This run uses the IHP SG13G2 PDK with a modified .lib file. The gates' delay, capacitance and power values were changed, so the results differ from those of the original IHP SG13G2. The other PDK files (.lef, .gds, wire RC) are unchanged.

**src/rtl/fetch_pkg.sv**
```systemverilog
// Shared types and constants for the program-counter fetch stage.
package fetch_pkg;

  typedef enum logic [1:0] {
    FS_IDLE,
    FS_RUN,
    FS_HALT,
    FS_TRAP
  } fetch_state_t;

  localparam int unsigned PC_INCR              = 4;
  localparam logic [31:0] DEFAULT_RESET_VECTOR = 32'h0000_0000;

endpackage

```
**src/rtl/pc_next.sv**
```systemverilog
// Combinational next-PC selection: JALR over branch/JAL over sequential, plus misalignment flag.
module pc_next
  import fetch_pkg::*;
#(
  parameter int unsigned ADDR_WIDTH = 32
) (
  input  logic [ADDR_WIDTH-1:0] pc,
  input  logic                  pc_src,
  input  logic                  jalr_pc_src,
  input  logic [ADDR_WIDTH-1:0] imm_op,
  input  logic [ADDR_WIDTH-1:0] alu_result,
  output logic [ADDR_WIDTH-1:0] pc_plus4,
  output logic [ADDR_WIDTH-1:0] target,
  output logic                  misaligned
);

  logic [ADDR_WIDTH-1:0] jalr_target;
  logic [ADDR_WIDTH-1:0] branch_target;

  // All sums wrap modulo 2^ADDR_WIDTH; carries are dropped on purpose.
  assign pc_plus4      = pc + ADDR_WIDTH'(PC_INCR);
  assign branch_target = pc + imm_op;
  assign jalr_target   = alu_result & ~ADDR_WIDTH'(1);

  always_comb begin
    target = pc_plus4;
    if (jalr_pc_src) begin
      target = jalr_target;
    end else if (pc_src) begin
      target = branch_target;
    end
  end

  assign misaligned = (target[1:0] != 2'b00);

endmodule

```
**src/rtl/pc_fetch_stage.sv**
```systemverilog
// Architectural PC register, start-up/stall/halt/trap sequencing and retired-instruction counter.
module pc_fetch_stage
  import fetch_pkg::*;
#(
  parameter int unsigned           ADDR_WIDTH   = 32,
  parameter logic [ADDR_WIDTH-1:0] RESET_VECTOR = ADDR_WIDTH'(DEFAULT_RESET_VECTOR)
) (
  input  logic                  clk_i,
  input  logic                  rst_ni,
  input  logic                  pc_src_i,
  input  logic                  jalr_pc_src_i,
  input  logic [ADDR_WIDTH-1:0] imm_op_i,
  input  logic [ADDR_WIDTH-1:0] alu_result_i,
  input  logic                  stall_i,
  input  logic                  halt_i,
  output logic [ADDR_WIDTH-1:0] pc_o,
  output logic [ADDR_WIDTH-1:0] pc_plus4_o,
  output logic                  valid_o,
  output logic                  halted_o,
  output logic                  misaligned_o,
  output logic [31:0]           retired_o
);

  fetch_state_t          state_q, state_d;
  logic [ADDR_WIDTH-1:0] pc_q, pc_d;
  logic [31:0]           retired_q, retired_d;
  logic [ADDR_WIDTH-1:0] target;
  logic                  target_misaligned;

  pc_next #(
    .ADDR_WIDTH (ADDR_WIDTH)
  ) u_pc_next (
    .pc          (pc_q),
    .pc_src      (pc_src_i),
    .jalr_pc_src (jalr_pc_src_i),
    .imm_op      (imm_op_i),
    .alu_result  (alu_result_i),
    .pc_plus4    (pc_plus4_o),
    .target      (target),
    .misaligned  (target_misaligned)
  );

  always_ff @(posedge clk_i or negedge rst_ni) begin
    if (!rst_ni) begin
      state_q   <= FS_IDLE;
      pc_q      <= RESET_VECTOR;
      retired_q <= 32'd0;
    end else begin
      state_q   <= state_d;
      pc_q      <= pc_d;
      retired_q <= retired_d;
    end
  end

  always_comb begin
    state_d   = state_q;
    pc_d      = pc_q;
    retired_d = retired_q;
    unique case (state_q)
      FS_IDLE: state_d = FS_RUN;
      FS_RUN: begin
        // Halt retires the current instruction even if it is stalled or would trap.
        if (halt_i) begin
          retired_d = retired_q + 32'd1;
          state_d   = FS_HALT;
        end else if (stall_i) begin
          state_d = FS_RUN;
        end else if (target_misaligned) begin
          state_d = FS_TRAP;
        end else begin
          pc_d      = target;
          retired_d = retired_q + 32'd1;
        end
      end
      FS_HALT: state_d = FS_HALT;
      FS_TRAP: state_d = FS_TRAP;
      default: state_d = FS_IDLE;
    endcase
  end

  // Status outputs decode the registered state only, so stall/halt never reach them combinationally.
  assign pc_o         = pc_q;
  assign valid_o      = (state_q == FS_RUN);
  assign halted_o     = (state_q == FS_HALT);
  assign misaligned_o = (state_q == FS_TRAP);
  assign retired_o    = retired_q;

endmodule

```
**config.mk**
```make
export PLATFORM = ihp-sg13g2
export DESIGN_NAME = pc_fetch_stage
export DESIGN_NICKNAME = d
export VERILOG_FILES = /design/src/rtl/fetch_pkg.sv /design/src/rtl/pc_next.sv /design/src/rtl/pc_fetch_stage.sv
export SDC_FILE = /design/constraint.sdc
export NUM_CORES = 1
export LEC_CHECK = 0
export ABC_AREA = 1
export BUFFER_PORTS_ARGS = -buffer_cell sg13g2_buf_2
export CAP_MARGIN = 40
export CORE_MARGIN = 22
export CORE_UTILIZATION = 23
export DETAILED_ROUTE_END_ITERATION = 10
export LIB_FILES = /design/modified/sg13g2_stdcell_typ_1p20V_25C.lib
export SETUP_SLACK_MARGIN = 0.4
export SLEW_MARGIN = 20
export SYNTH_ARGS = -nofsm -noshare
export SYNTH_HDL_FRONTEND = slang
export SYNTH_SLANG_ARGS = --single-unit
```
**constraint.sdc**
```tcl
create_clock -name clk_i -period 3.9 [get_ports clk_i]
set_clock_uncertainty 0.1 [all_clocks]
set_input_delay 0.39 -clock clk_i [delete_from_list [all_inputs] [get_ports clk_i]]
set_output_delay 0.39 -clock clk_i [all_outputs]
set_load 0.01 [all_outputs]
```
**ihp-sg13g2_excerpts/config.mk**
```make
# From ihp-sg13g2/config.mk (excerpt)
# The design's config.mk overrides what is set with ?=.
export DONT_USE_CELLS += \
sg13g2_lgcp_1 \
sg13g2_sighold \
sg13g2_slgcp_1 \
sg13g2_dfrbp_2
export IO_PLACER_V ?= Metal2
export IO_PLACER_H ?= Metal3
export CORE_MARGIN ?= 17.5
export PLACE_DENSITY ?= 0.65
export MIN_ROUTING_LAYER    ?= Metal2
export MAX_ROUTING_LAYER    ?= Metal5
```
**ihp-sg13g2_excerpts/tech.lef**
```lef
# From ihp-sg13g2/lef/sg13g2_tech.lef (excerpt)
LAYER Metal1
  TYPE ROUTING ;
  DIRECTION HORIZONTAL ;
  PITCH 0.42 ;
  WIDTH 0.16 ;
END Metal1
LAYER Metal2
  TYPE ROUTING ;
  DIRECTION VERTICAL ;
  PITCH 0.48 ;
  WIDTH 0.20 ;
END Metal2
LAYER Metal3
  TYPE ROUTING ;
  DIRECTION HORIZONTAL ;
  PITCH 0.42 ;
  WIDTH 0.20 ;
END Metal3
LAYER Metal4
  TYPE ROUTING ;
  DIRECTION VERTICAL ;
  PITCH 0.48 ;
  WIDTH 0.20 ;
END Metal4
LAYER Metal5
  TYPE ROUTING ;
  DIRECTION HORIZONTAL ;
  PITCH 0.42 ;
  WIDTH 0.20 ;
END Metal5
# From ihp-sg13g2/lef/sg13g2_stdcell.lef (excerpt)
SITE CoreSite
  CLASS CORE ;
  SIZE 0.48 BY 3.78 ;
END CoreSite
```
**ihp-sg13g2_excerpts/setRC.tcl**
```tcl
# From ihp-sg13g2/setRC.tcl (excerpt)
# kohm/um and pF/um, for estimates until the routed wires are extracted.
set_layer_rc -layer Metal2 -resistance 2.53519E-03 -capacitance 1.69121E-04
set_layer_rc -layer Metal3 -resistance 1.54329E-03 -capacitance 1.82832E-04
set_layer_rc -layer Metal4 -resistance 6.31424E-04 -capacitance 1.66454E-04
set_layer_rc -layer Metal5 -resistance 6.84051E-04 -capacitance 8.57431E-05
set_wire_rc -signal -resistance 2.07259E-03 -capacitance 1.73072E-04
set_wire_rc -clock -resistance 2.48603E-03 -capacitance 1.44812E-04
```
**ihp-sg13g2_excerpts/modified/cells.lib**
```liberty
/* Modified .lib (not the original IHP SG13G2 values) */
/* An excerpt, not the whole library; the values are the modified ones that the flow read. It holds,
   for a selection of cell families, the type with the most instances after synthesis. It also
   covers part of the worst setup path after synthesis. Delay tables are given for some arcs of that
   path, cut to the rows and columns near its slews and loads. The other tables are samples, cut to
   their first index points. Other cells, attributes and tables are omitted. */
/* /design/modified/sg13g2_stdcell_typ_1p20V_25C.lib (modified) */
library (sg13g2_stdcell_typ_1p20V_25C) {
  delay_model : table_lookup;
  capacitive_load_unit (1,pf);
  leakage_power_unit : "1pW";
  time_unit : "1ns";
  voltage_unit : "1V";
  nom_voltage : 1.2;
  power_lut_template (POWER_7x7ds1) {
    variable_1 : input_transition_time;
    variable_2 : total_output_net_capacitance;
  }
  lu_table_template (TIMING_DELAY_7x7ds1) {
    variable_1 : input_net_transition;
    variable_2 : total_output_net_capacitance;
  }
  power_lut_template (passive_POWER_7x1ds1) {
    variable_1 : input_transition_time;
  }
  cell (sg13g2_a21oi_1) {
    area : 9.072;
    cell_leakage_power : 217.506;
    pin (Y) {
      direction : "output";
      function : "!((A1*A2)+B1)";
      max_capacitance : 0.3;
      timing () {
        related_pin : "A1";
        timing_sense : negative_unate;
        timing_type : combinational;
        cell_rise (TIMING_DELAY_7x7ds1) {
          index_1 ("0.0186, 0.0966");
          index_2 ("0.001, 0.0234");
          values ( \
            "0.0389355, 0.148323", \
            "0.0602977, 0.175264" \
          );
        }
      }
    }
    pin (A1) {
      direction : "input";
      capacitance : 0.00328517;
    }
    pin (A2) {
      direction : "input";
      capacitance : 0.00332394;
    }
    pin (B1) {
      direction : "input";
      capacitance : 0.00313734;
    }
  }
  cell (sg13g2_and2_1) {
    area : 9.072;
    cell_leakage_power : 178.893;
    pin (X) {
      direction : "output";
      function : "(A*B)";
      max_capacitance : 0.3;
      timing () {
        related_pin : "A";
        timing_sense : positive_unate;
        timing_type : combinational;
        cell_rise (TIMING_DELAY_7x7ds1) {
          index_1 ("0.0186, 0.0966, 0.174");
          index_2 ("0.001, 0.0234, 0.039");
          values ( \
            "0.0643086, 0.13103, 0.173421", \
            "0.0955326, 0.163198, 0.205516", \
            "0.116023, 0.184489, 0.227027" \
          );
        }
      }
    }
    pin (A) {
      direction : "input";
      capacitance : 0.00244086;
    }
    pin (B) {
      direction : "input";
      capacitance : 0.00243468;
    }
  }
  cell (sg13g2_buf_1) {
    area : 7.2576;
    cell_leakage_power : 109.214;
    pin (X) {
      direction : "output";
      function : "A";
      max_capacitance : 0.3;
    }
    pin (A) {
      direction : "input";
      capacitance : 0.00205968;
    }
  }
  cell (sg13g2_buf_8) {
    area : 23.5872;
    pin (X) {
      direction : "output";
      function : "A";
      max_capacitance : 2.4;
      timing () {
        related_pin : "A";
        timing_sense : positive_unate;
        timing_type : combinational;
        cell_rise (TIMING_DELAY_7x7ds1) {
          index_1 ("0.0186, 0.0966, 0.174");
          index_2 ("0.001, 0.1872");
          values ( \
            "0.0424615, 0.0978204", \
            "0.0711957, 0.127448", \
            "0.0898898, 0.147635" \
          );
        }
      }
    }
    pin (A) {
      direction : "input";
      capacitance : 0.00779486;
    }
  }
  cell (sg13g2_dfrbpq_1) {
    area : 48.9888;
    cell_leakage_power : 587.093;
    pin (Q) {
      direction : "output";
      function : "IQ";
      max_capacitance : 0.3;
      timing () {
        related_pin : "CLK";
        timing_sense : non_unate;
        timing_type : rising_edge;
        cell_rise (TIMING_DELAY_7x7ds1) {
          index_1 ("0.0186, 0.0966, 0.174");
          index_2 ("0.001, 0.0234, 0.039");
          values ( \
            "0.165691, 0.234849, 0.280764", \
            "0.205516, 0.275284, 0.321322", \
            "0.232725, 0.302365, 0.348391" \
          );
        }
      }
    }
    pin (CLK) {
      direction : "input";
      capacitance : 0.00326822;
      internal_power () {
        rise_power (passive_POWER_7x1ds1) {
          index_1 ("0.0186, 0.0966, 0.174");
          values ( \
            "0.00883744, 0.0085284, 0.00854952" \
          );
        }
      }
    }
    pin (D) {
      direction : "input";
      capacitance : 0.00167515;
    }
    pin (RESET_B) {
      direction : "input";
      capacitance : 0.00600226;
    }
    ff (IQ,IQN) {
      clear : "RESET_B'";
      clocked_on : "CLK";
      next_state : "D";
    }
  }
  cell (sg13g2_inv_1) {
    area : 5.4432;
    cell_leakage_power : 108.996;
    pin (Y) {
      direction : "output";
      function : "!(A)";
      max_capacitance : 0.3;
    }
    pin (A) {
      direction : "input";
      capacitance : 0.0031542;
    }
  }
  cell (sg13g2_inv_2) {
    area : 7.2576;
    pin (Y) {
      direction : "output";
      function : "!(A)";
      max_capacitance : 0.6;
      timing () {
        related_pin : "A";
        timing_sense : negative_unate;
        timing_type : combinational;
        cell_fall (TIMING_DELAY_7x7ds1) {
          index_1 ("0.0186, 0.0966");
          index_2 ("0.001, 0.0468, 0.078");
          values ( \
            "0.012285, 0.0508835, 0.0753708", \
            "0.0242949, 0.0832468, 0.110078" \
          );
        }
      }
    }
    pin (A) {
      direction : "input";
      capacitance : 0.00624237;
    }
  }
  cell (sg13g2_nand2_1) {
    area : 7.2576;
    cell_leakage_power : 101.557;
    pin (Y) {
      direction : "output";
      function : "!(A*B)";
      max_capacitance : 0.3;
    }
    pin (A) {
      direction : "input";
      capacitance : 0.00253962;
    }
    pin (B) {
      direction : "input";
      capacitance : 0.00262075;
    }
  }
  cell (sg13g2_nand2_2) {
    area : 10.8864;
    pin (Y) {
      direction : "output";
      function : "!(A*B)";
      max_capacitance : 0.6;
      timing () {
        related_pin : "A";
        timing_sense : negative_unate;
        timing_type : combinational;
        cell_fall (TIMING_DELAY_7x7ds1) {
          index_1 ("0.0186, 0.0966");
          index_2 ("0.001, 0.0468");
          values ( \
            "0.026371, 0.122063", \
            "0.046231, 0.161391" \
          );
        }
      }
    }
    pin (A) {
      direction : "input";
      capacitance : 0.00492063;
    }
    pin (B) {
      direction : "input";
      capacitance : 0.00502755;
    }
  }
  cell (sg13g2_nor2_1) {
    area : 7.2576;
    cell_leakage_power : 81.265;
    pin (Y) {
      direction : "output";
      function : "!(A+B)";
      max_capacitance : 0.3;
      internal_power () {
        related_pin : "B";
        rise_power (POWER_7x7ds1) {
          index_1 ("0.0186, 0.0966, 0.174");
          index_2 ("0.001, 0.0234");
          values ( \
            "0.00218997, 0.00259958", \
            "0.00210819, 0.00235125", \
            "0.00225926, 0.00232957" \
          );
        }
      }
    }
    pin (A) {
      direction : "input";
      capacitance : 0.00282783;
    }
    pin (B) {
      direction : "input";
      capacitance : 0.00271473;
    }
  }
  cell (sg13g2_nor2b_2) {
    area : 12.7008;
    pin (Y) {
      direction : "output";
      function : "!(A+!B_N)";
      max_capacitance : 0.6;
      timing () {
        related_pin : "A";
        timing_sense : negative_unate;
        timing_type : combinational;
        cell_rise (TIMING_DELAY_7x7ds1) {
          index_1 ("0.0186, 0.0966");
          index_2 ("0.001, 0.0468, 0.078");
          values ( \
            "0.0227342, 0.123519, 0.190248", \
            "0.0379659, 0.14966, 0.216492" \
          );
        }
      }
    }
    pin (A) {
      direction : "input";
      capacitance : 0.00527463;
    }
    pin (B_N) {
      direction : "input";
      capacitance : 0.00249284;
    }
  }
  cell (sg13g2_nor3_2) {
    area : 16.3296;
    pin (Y) {
      direction : "output";
      function : "!(A+B+C)";
      max_capacitance : 0.6;
      timing () {
        related_pin : "C";
        timing_sense : negative_unate;
        timing_type : combinational;
        cell_rise (TIMING_DELAY_7x7ds1) {
          index_1 ("0.0186, 0.0966");
          index_2 ("0.001, 0.0468, 0.078");
          values ( \
            "0.0342604, 0.187609, 0.289162", \
            "0.0514503, 0.209301, 0.311384" \
          );
        }
      }
    }
    pin (A) {
      direction : "input";
      capacitance : 0.00535651;
    }
    pin (B) {
      direction : "input";
      capacitance : 0.00534917;
    }
    pin (C) {
      direction : "input";
      capacitance : 0.00518182;
    }
  }
  cell (sg13g2_o21ai_1) {
    area : 9.072;
    cell_leakage_power : 205.157;
    pin (Y) {
      direction : "output";
      function : "!((A1+A2)*B1)";
      max_capacitance : 0.3;
      timing () {
        related_pin : "A1";
        timing_sense : negative_unate;
        timing_type : combinational;
        cell_rise (TIMING_DELAY_7x7ds1) {
          index_1 ("0.0186, 0.0966");
          index_2 ("0.001, 0.0234, 0.039");
          values ( \
            "0.0574837, 0.192319, 0.284646", \
            "0.0819995, 0.220188, 0.312758" \
          );
        }
      }
    }
    pin (A1) {
      direction : "input";
      capacitance : 0.00306811;
    }
    pin (A2) {
      direction : "input";
      capacitance : 0.00303995;
    }
    pin (B1) {
      direction : "input";
      capacitance : 0.00292076;
    }
  }
  cell (sg13g2_or2_1) {
    area : 9.072;
    cell_leakage_power : 111.448;
    pin (X) {
      direction : "output";
      function : "(A+B)";
      max_capacitance : 0.3;
      timing () {
        related_pin : "A";
        timing_sense : positive_unate;
        timing_type : combinational;
        cell_rise (TIMING_DELAY_7x7ds1) {
          index_1 ("0.0186, 0.0966, 0.174");
          index_2 ("0.001, 0.0234");
          values ( \
            "0.0546757, 0.118671", \
            "0.0907245, 0.155227", \
            "0.113972, 0.179318" \
          );
        }
      }
    }
    pin (A) {
      direction : "input";
      capacitance : 0.00199969;
    }
    pin (B) {
      direction : "input";
      capacitance : 0.00186067;
    }
  }
  cell (sg13g2_xnor2_1) {
    area : 14.5152;
    cell_leakage_power : 196.715;
    pin (Y) {
      direction : "output";
      function : "!(A^B)";
      max_capacitance : 0.3;
      timing () {
        related_pin : "B";
        timing_sense : non_unate;
        timing_type : combinational;
        cell_rise (TIMING_DELAY_7x7ds1) {
          index_1 ("0.0186, 0.0966");
          index_2 ("0.001, 0.0234, 0.039");
          values ( \
            "0.0395976, 0.151376, 0.226996", \
            "0.0633688, 0.181627, 0.25749" \
          );
        }
      }
      internal_power () {
        related_pin : "B";
        rise_power (POWER_7x7ds1) {
          index_1 ("0.0186, 0.0966");
          index_2 ("0.001, 0.0234, 0.039");
          values ( \
            "0.00556826, 0.00554512, 0.00541879", \
            "0.00533223, 0.00544258, 0.00541577" \
          );
        }
      }
    }
    pin (A) {
      direction : "input";
      capacitance : 0.00494718;
    }
    pin (B) {
      direction : "input";
      capacitance : 0.00447771;
    }
  }
}
```
# results with the modified .lib
The excerpt's cells in the synthesized netlist:

Cells by type
* nor2_1: number 157, total area 1139.4 µm²
* inv_1: number 120, total area 653.2 µm²
* a21oi_1: number 68, total area 616.9 µm²
* dfrbpq_1: number 66, total area 3233.3 µm²
* xnor2_1: number 58, total area 841.9 µm²
* nand2_1: number 50, total area 362.9 µm²
* buf_1: number 20, total area 145.2 µm²
* nand2_2: number 11, total area 119.8 µm²
* nor3_2: number 7, total area 114.3 µm²
* o21ai_1: number 7, total area 63.5 µm²
* and2_1: number 6, total area 54.4 µm²
* nor2b_2: number 3, total area 38.1 µm²
* inv_2: number 3, total area 21.8 µm²
* buf_8: number 1, total area 23.6 µm²
* or2_1: number 1, total area 9.1 µm²
* types not in the excerpt (13): number 183, total area 1835.2 µm²
* total: number 761, total area 9272.5 µm²

Slew, load and delay along the worst setup path after synthesis:

OpenSTA, ideal clock, no wires.

* kind: register -> output
* launch clock arrival: 0.0000 ns

Arc by arc
* dfrbpq_1: timing arc CLK to Q, transitions rise to rise, slew at the input 0.0000 ns, fanout 2, load capacitance 0.0179 pF, cell delay 0.2083 ns
* buf_8: timing arc A to X, transitions rise to rise, slew at the input 0.0870 ns, fanout 6, load capacitance 0.0223 pF, cell delay 0.0741 ns
* nand2_2: timing arc A to Y, transitions rise to fall, slew at the input 0.0211 ns, fanout 2, load capacitance 0.0095 pF, cell delay 0.0450 ns
* nor2_2: timing arc B to Y, transitions fall to rise, slew at the input 0.0484 ns, fanout 2, load capacitance 0.0078 pF, cell delay 0.0452 ns
* nand2_2: timing arc A to Y, transitions rise to fall, slew at the input 0.0406 ns, fanout 2, load capacitance 0.0082 pF, cell delay 0.0478 ns
* nor2_2: timing arc B to Y, transitions fall to rise, slew at the input 0.0452 ns, fanout 4, load capacitance 0.0164 pF, cell delay 0.0654 ns
* inv_2: timing arc A to Y, transitions rise to fall, slew at the input 0.0653 ns, fanout 1, load capacitance 0.0051 pF, cell delay 0.0240 ns
* nor2_2: timing arc B to Y, transitions fall to rise, slew at the input 0.0158 ns, fanout 2, load capacitance 0.0108 pF, cell delay 0.0445 ns
* inv_2: timing arc A to Y, transitions rise to fall, slew at the input 0.0476 ns, fanout 2, load capacitance 0.0077 pF, cell delay 0.0235 ns
* nor3_2: timing arc C to Y, transitions fall to rise, slew at the input 0.0163 ns, fanout 3, load capacitance 0.0123 pF, cell delay 0.0716 ns
* nand2_2: timing arc A to Y, transitions rise to fall, slew at the input 0.0839 ns, fanout 2, load capacitance 0.0095 pF, cell delay 0.0639 ns
* nor2_2: timing arc B to Y, transitions fall to rise, slew at the input 0.0491 ns, fanout 2, load capacitance 0.0095 pF, cell delay 0.0496 ns
* [... 6 more ...]
* nand2_2: timing arc A to Y, transitions rise to fall, slew at the input 0.0457 ns, fanout 2, load capacitance 0.0095 pF, cell delay 0.0524 ns
* nor2_2: timing arc B to Y, transitions fall to rise, slew at the input 0.0437 ns, fanout 2, load capacitance 0.0095 pF, cell delay 0.0482 ns
* nand2_2: timing arc A to Y, transitions rise to fall, slew at the input 0.0450 ns, fanout 2, load capacitance 0.0095 pF, cell delay 0.0522 ns
* nor2_2: timing arc B to Y, transitions fall to rise, slew at the input 0.0461 ns, fanout 2, load capacitance 0.0095 pF, cell delay 0.0488 ns
* nand2_2: timing arc A to Y, transitions rise to fall, slew at the input 0.0453 ns, fanout 2, load capacitance 0.0095 pF, cell delay 0.0522 ns
* nor2_2: timing arc B to Y, transitions fall to rise, slew at the input 0.0437 ns, fanout 3, load capacitance 0.0128 pF, cell delay 0.0560 ns
* nand2_2: timing arc A to Y, transitions rise to fall, slew at the input 0.0544 ns, fanout 1, load capacitance 0.0051 pF, cell delay 0.0449 ns
* nor2b_2: timing arc A to Y, transitions fall to rise, slew at the input 0.0364 ns, fanout 4, load capacitance 0.0151 pF, cell delay 0.0580 ns
* nand2_2: timing arc A to Y, transitions rise to fall, slew at the input 0.0606 ns, fanout 2, load capacitance 0.0095 pF, cell delay 0.0568 ns
* nor2_2: timing arc B to Y, transitions fall to rise, slew at the input 0.0474 ns, fanout 3, load capacitance 0.0096 pF, cell delay 0.0495 ns
* nand3_1: timing arc A to Y, transitions rise to fall, slew at the input 0.0459 ns, fanout 1, load capacitance 0.0045 pF, cell delay 0.0708 ns
* xnor2_1: timing arc B to Y, transitions fall to rise, slew at the input 0.0678 ns, fanout 2, load capacitance 0.0154 pF, cell delay 0.1288 ns

* arrival: 1.8356 ns
* data required time: 3.4100 ns
* slack: 1.5744 ns

# results with the modified .lib
==> impl_metrics.json <==
{
  "status": "finished, violations left",
  "failed_checks": "fanout limit",
  "report.final.slew_viol_count": 0,
  "grtUsageTotal_pct": 5.75,
  "drcViolationCount": 0,
  "power.leakage_nw": 1880,
  "die_height_um": 245,
  "clockRootBuffer": "buf_8",
  "cts_setup_buffers": 0,
  "max_freq_mhz": 333,
  "cp-start-kind": "flip-flop",
  "die-area_sq_um": 59900,
  "syn-instance-count": 761,
  "p_total_mw": 2.78,
  "grt-ovfl-total": 0,
  "wl_per_cell_um": 26.3,
  "diodes": 0,
  "p_per_area_nw_per_um2": 235,
  "path_clk_slew_ns": 0.02,
  "taps": 0,
  "cts_num_sinks": 66,
  "max_cap_violations": 0,
  "hold_ws_ns": 0.176,
  "setup.worst_path.class": "reg2out",
  "irDropWorstVdd_mv": 10.9,
  "layout_common_cells": "167 x buf_2, 157 x nor2_1, 120 x inv_1, 68 x a21oi_1, 66 x dfrbpq_1",
  "slowest_delay_ns": 0.27,
  "post-route-period-util_pct": 77.1,
  "synth.distinct_cells": 28,
  "fin_nets": 1029,
  "num_rows": 52,
  "r2r-end": "pc_o[31]",
  "core-area_sq_um": 39400,
  "drt_iter0_drc": 261,
  "hold_start": "retired_o[31]",
  "initial_core_util_pct": 23.5,
  "cts_tree": "built",
  "hold_path_class": "reg2reg",
  "slew_headroom_pct": 87.4,
  "clock_path_buffers": 2,
  "antenna_found_initial": 0,
  "final_common_cell": "buf_2",
  "portBuffers": 167,
  "ys_ff_latch": 66,
  "worstMarginPinSlew_ns": 0.317,
  "antenna_left": 0,
  "first_pass_iters": 4,
  "vias_per_cell": 5.41,
  "crit_path_start": "pc_o[2]",
  "min_to": "retired_o[31]",
  "syn_nets": 831,
  "setup_viol": 0,
  "cts_resized": 0,
  "tns_ns": 0,
  "final_util_pct": 29.9,
  "grt_start_max_net_pins": 17,
  "min_period_ns": 3.01,
  "rsz0062_at_grt": "false",
  "dpl-instance-area_sq_um": 10800,
  "fp.dieW_um": 245,
  "hpwl_um": 21500,
  "cp_max_fo": 7,
  "drive_above_1_share_pct": 24.2,
  "final_cell_area_sq_um": 11800,
  "grt_pass1_vias": 5348,
  "cp.arrival_ns": 2.52,
  "gp_congestion": 0.537,
  "yosysSeqAreaShare_pct": 34.9,
  "clock_latency_ns": 0.21,
  "htreeDepth": 4,
  "syn_area_sq_um": 9270,
  "endpoint_kind": "output port",
  "ys.flop_type": "dfrbpq_1",
  "holdBufCountCts": 0,
  "synth_warnings": 1,
  "vias": 5251,
  "r2r_start": "pc_o[2]",
  "finalHoldViolations": 0,
  "drv_fanout": 1,
  "cp_slowest_cell": "dfrbpq_1",
  "io_pins": 169,
  "numCtsBuffers": 17,
  "syn2layout_area_growth_pct": 27.2,
  "reg2reg_slack_ns": 1.24,
  "cpMostUsedCell": "nand2_2",
  "r2r_cells": 33,
  "hold_depth": 1,
  "drt-total-wl_um": 25600,
  "grt_pass1_wl_um": 38400,
  "postSynthAreaPerCell_sq_um": 12.2,
  "required_ns": 3.41
}
flip-flops by register name (all words and copies together), names as in the netlist:
| name | cells |
|---|---|
| pc_o | 32 |
| state_q | 2 |
| retired_o | 32 |
cell type report:
class	count	area (sq um)
Clock buffer	31	953
Fill cell	2749	27600
Inverter	123	675
Multi-Input combinational cell	546	5140
Sequential cell	66	3230
Timing Repair Buffer	205	1790
critical path: cells and delay by family, from the launching register on:
kind	cells	cell delay (ns)
flops	1	0.27
buf+inv	3	0.16
xor+xnor	1	0.10
simple gates	25	1.77
worst max path at each step:
| stage | end | slack [ns] |
|---|---|---|
| floorplan | pc_plus4_o[31] | 1.57 |
| global placement | pc_plus4_o[31] | 1.16 |
| detailed placement | pc_plus4_o[31] | 1.08 |
| CTS | pc_plus4_o[31] | 0.83 |
| global route | pc_plus4_o[31] | 0.51 |
| finish | pc_plus4_o[31] | 0.89 |
synthesized netlist by cell type, drive strengths merged (7+ instances only):
| library cell | number | area (sq um) |
|---|---|---|
| nor2b | 65 | 601 |
| nor2 | 169 | 1270 |
| nand3 | 7 | 63.5 |
| dfrbpq | 66 | 3230 |
| o21ai | 7 | 63.5 |
| inv | 123 | 675 |
| nand2 | 61 | 483 |
| buf | 26 | 225 |
| xnor2 | 58 | 842 |
| a21oi | 69 | 631 |
| nor3 | 59 | 586 |
| xor2 | 11 | 160 |
| a22oi | 25 | 271 |
kinds of logic (layout without fill, tap and decap cells):
family / count (synthesis) / count (layout) / synth area share, %
xor gates and xnor gates: 69 / 69 / 10.8
DFF: 66 / 66 / 34.9
and+or+nand+nor: 370 / 370 / 33.3
buffers and inverters: 149 / 359 / 9.71
AOI/OAI and AO/OA: 107 / 107 / 11.3
metrics by stage:
step	std cells	worst slack (ns)
CTS	971	0.834
global route	971	0.510
finish	971	0.893
detailed placement	940	1.08
floorplan	761	1.57
global placement	940	1.16
power breakdown:
group | internal (mW) | switching [mW]
sequential | 0.847 | 0.0946
combinational | 0.347 | 0.482
clock | 0.715 | 0.289
routing by layer:
layer / routed length (um) / GRT usage [%] / part of all wire, %
Metal2: 13500 / 14.1 / 53
Metal3: 11500 / 9.31 / 45
Metal4: 572 / 0.0737 / 2.2
Metal5: 0 / 0 / 0
Power figures use the tool's default switching activity.
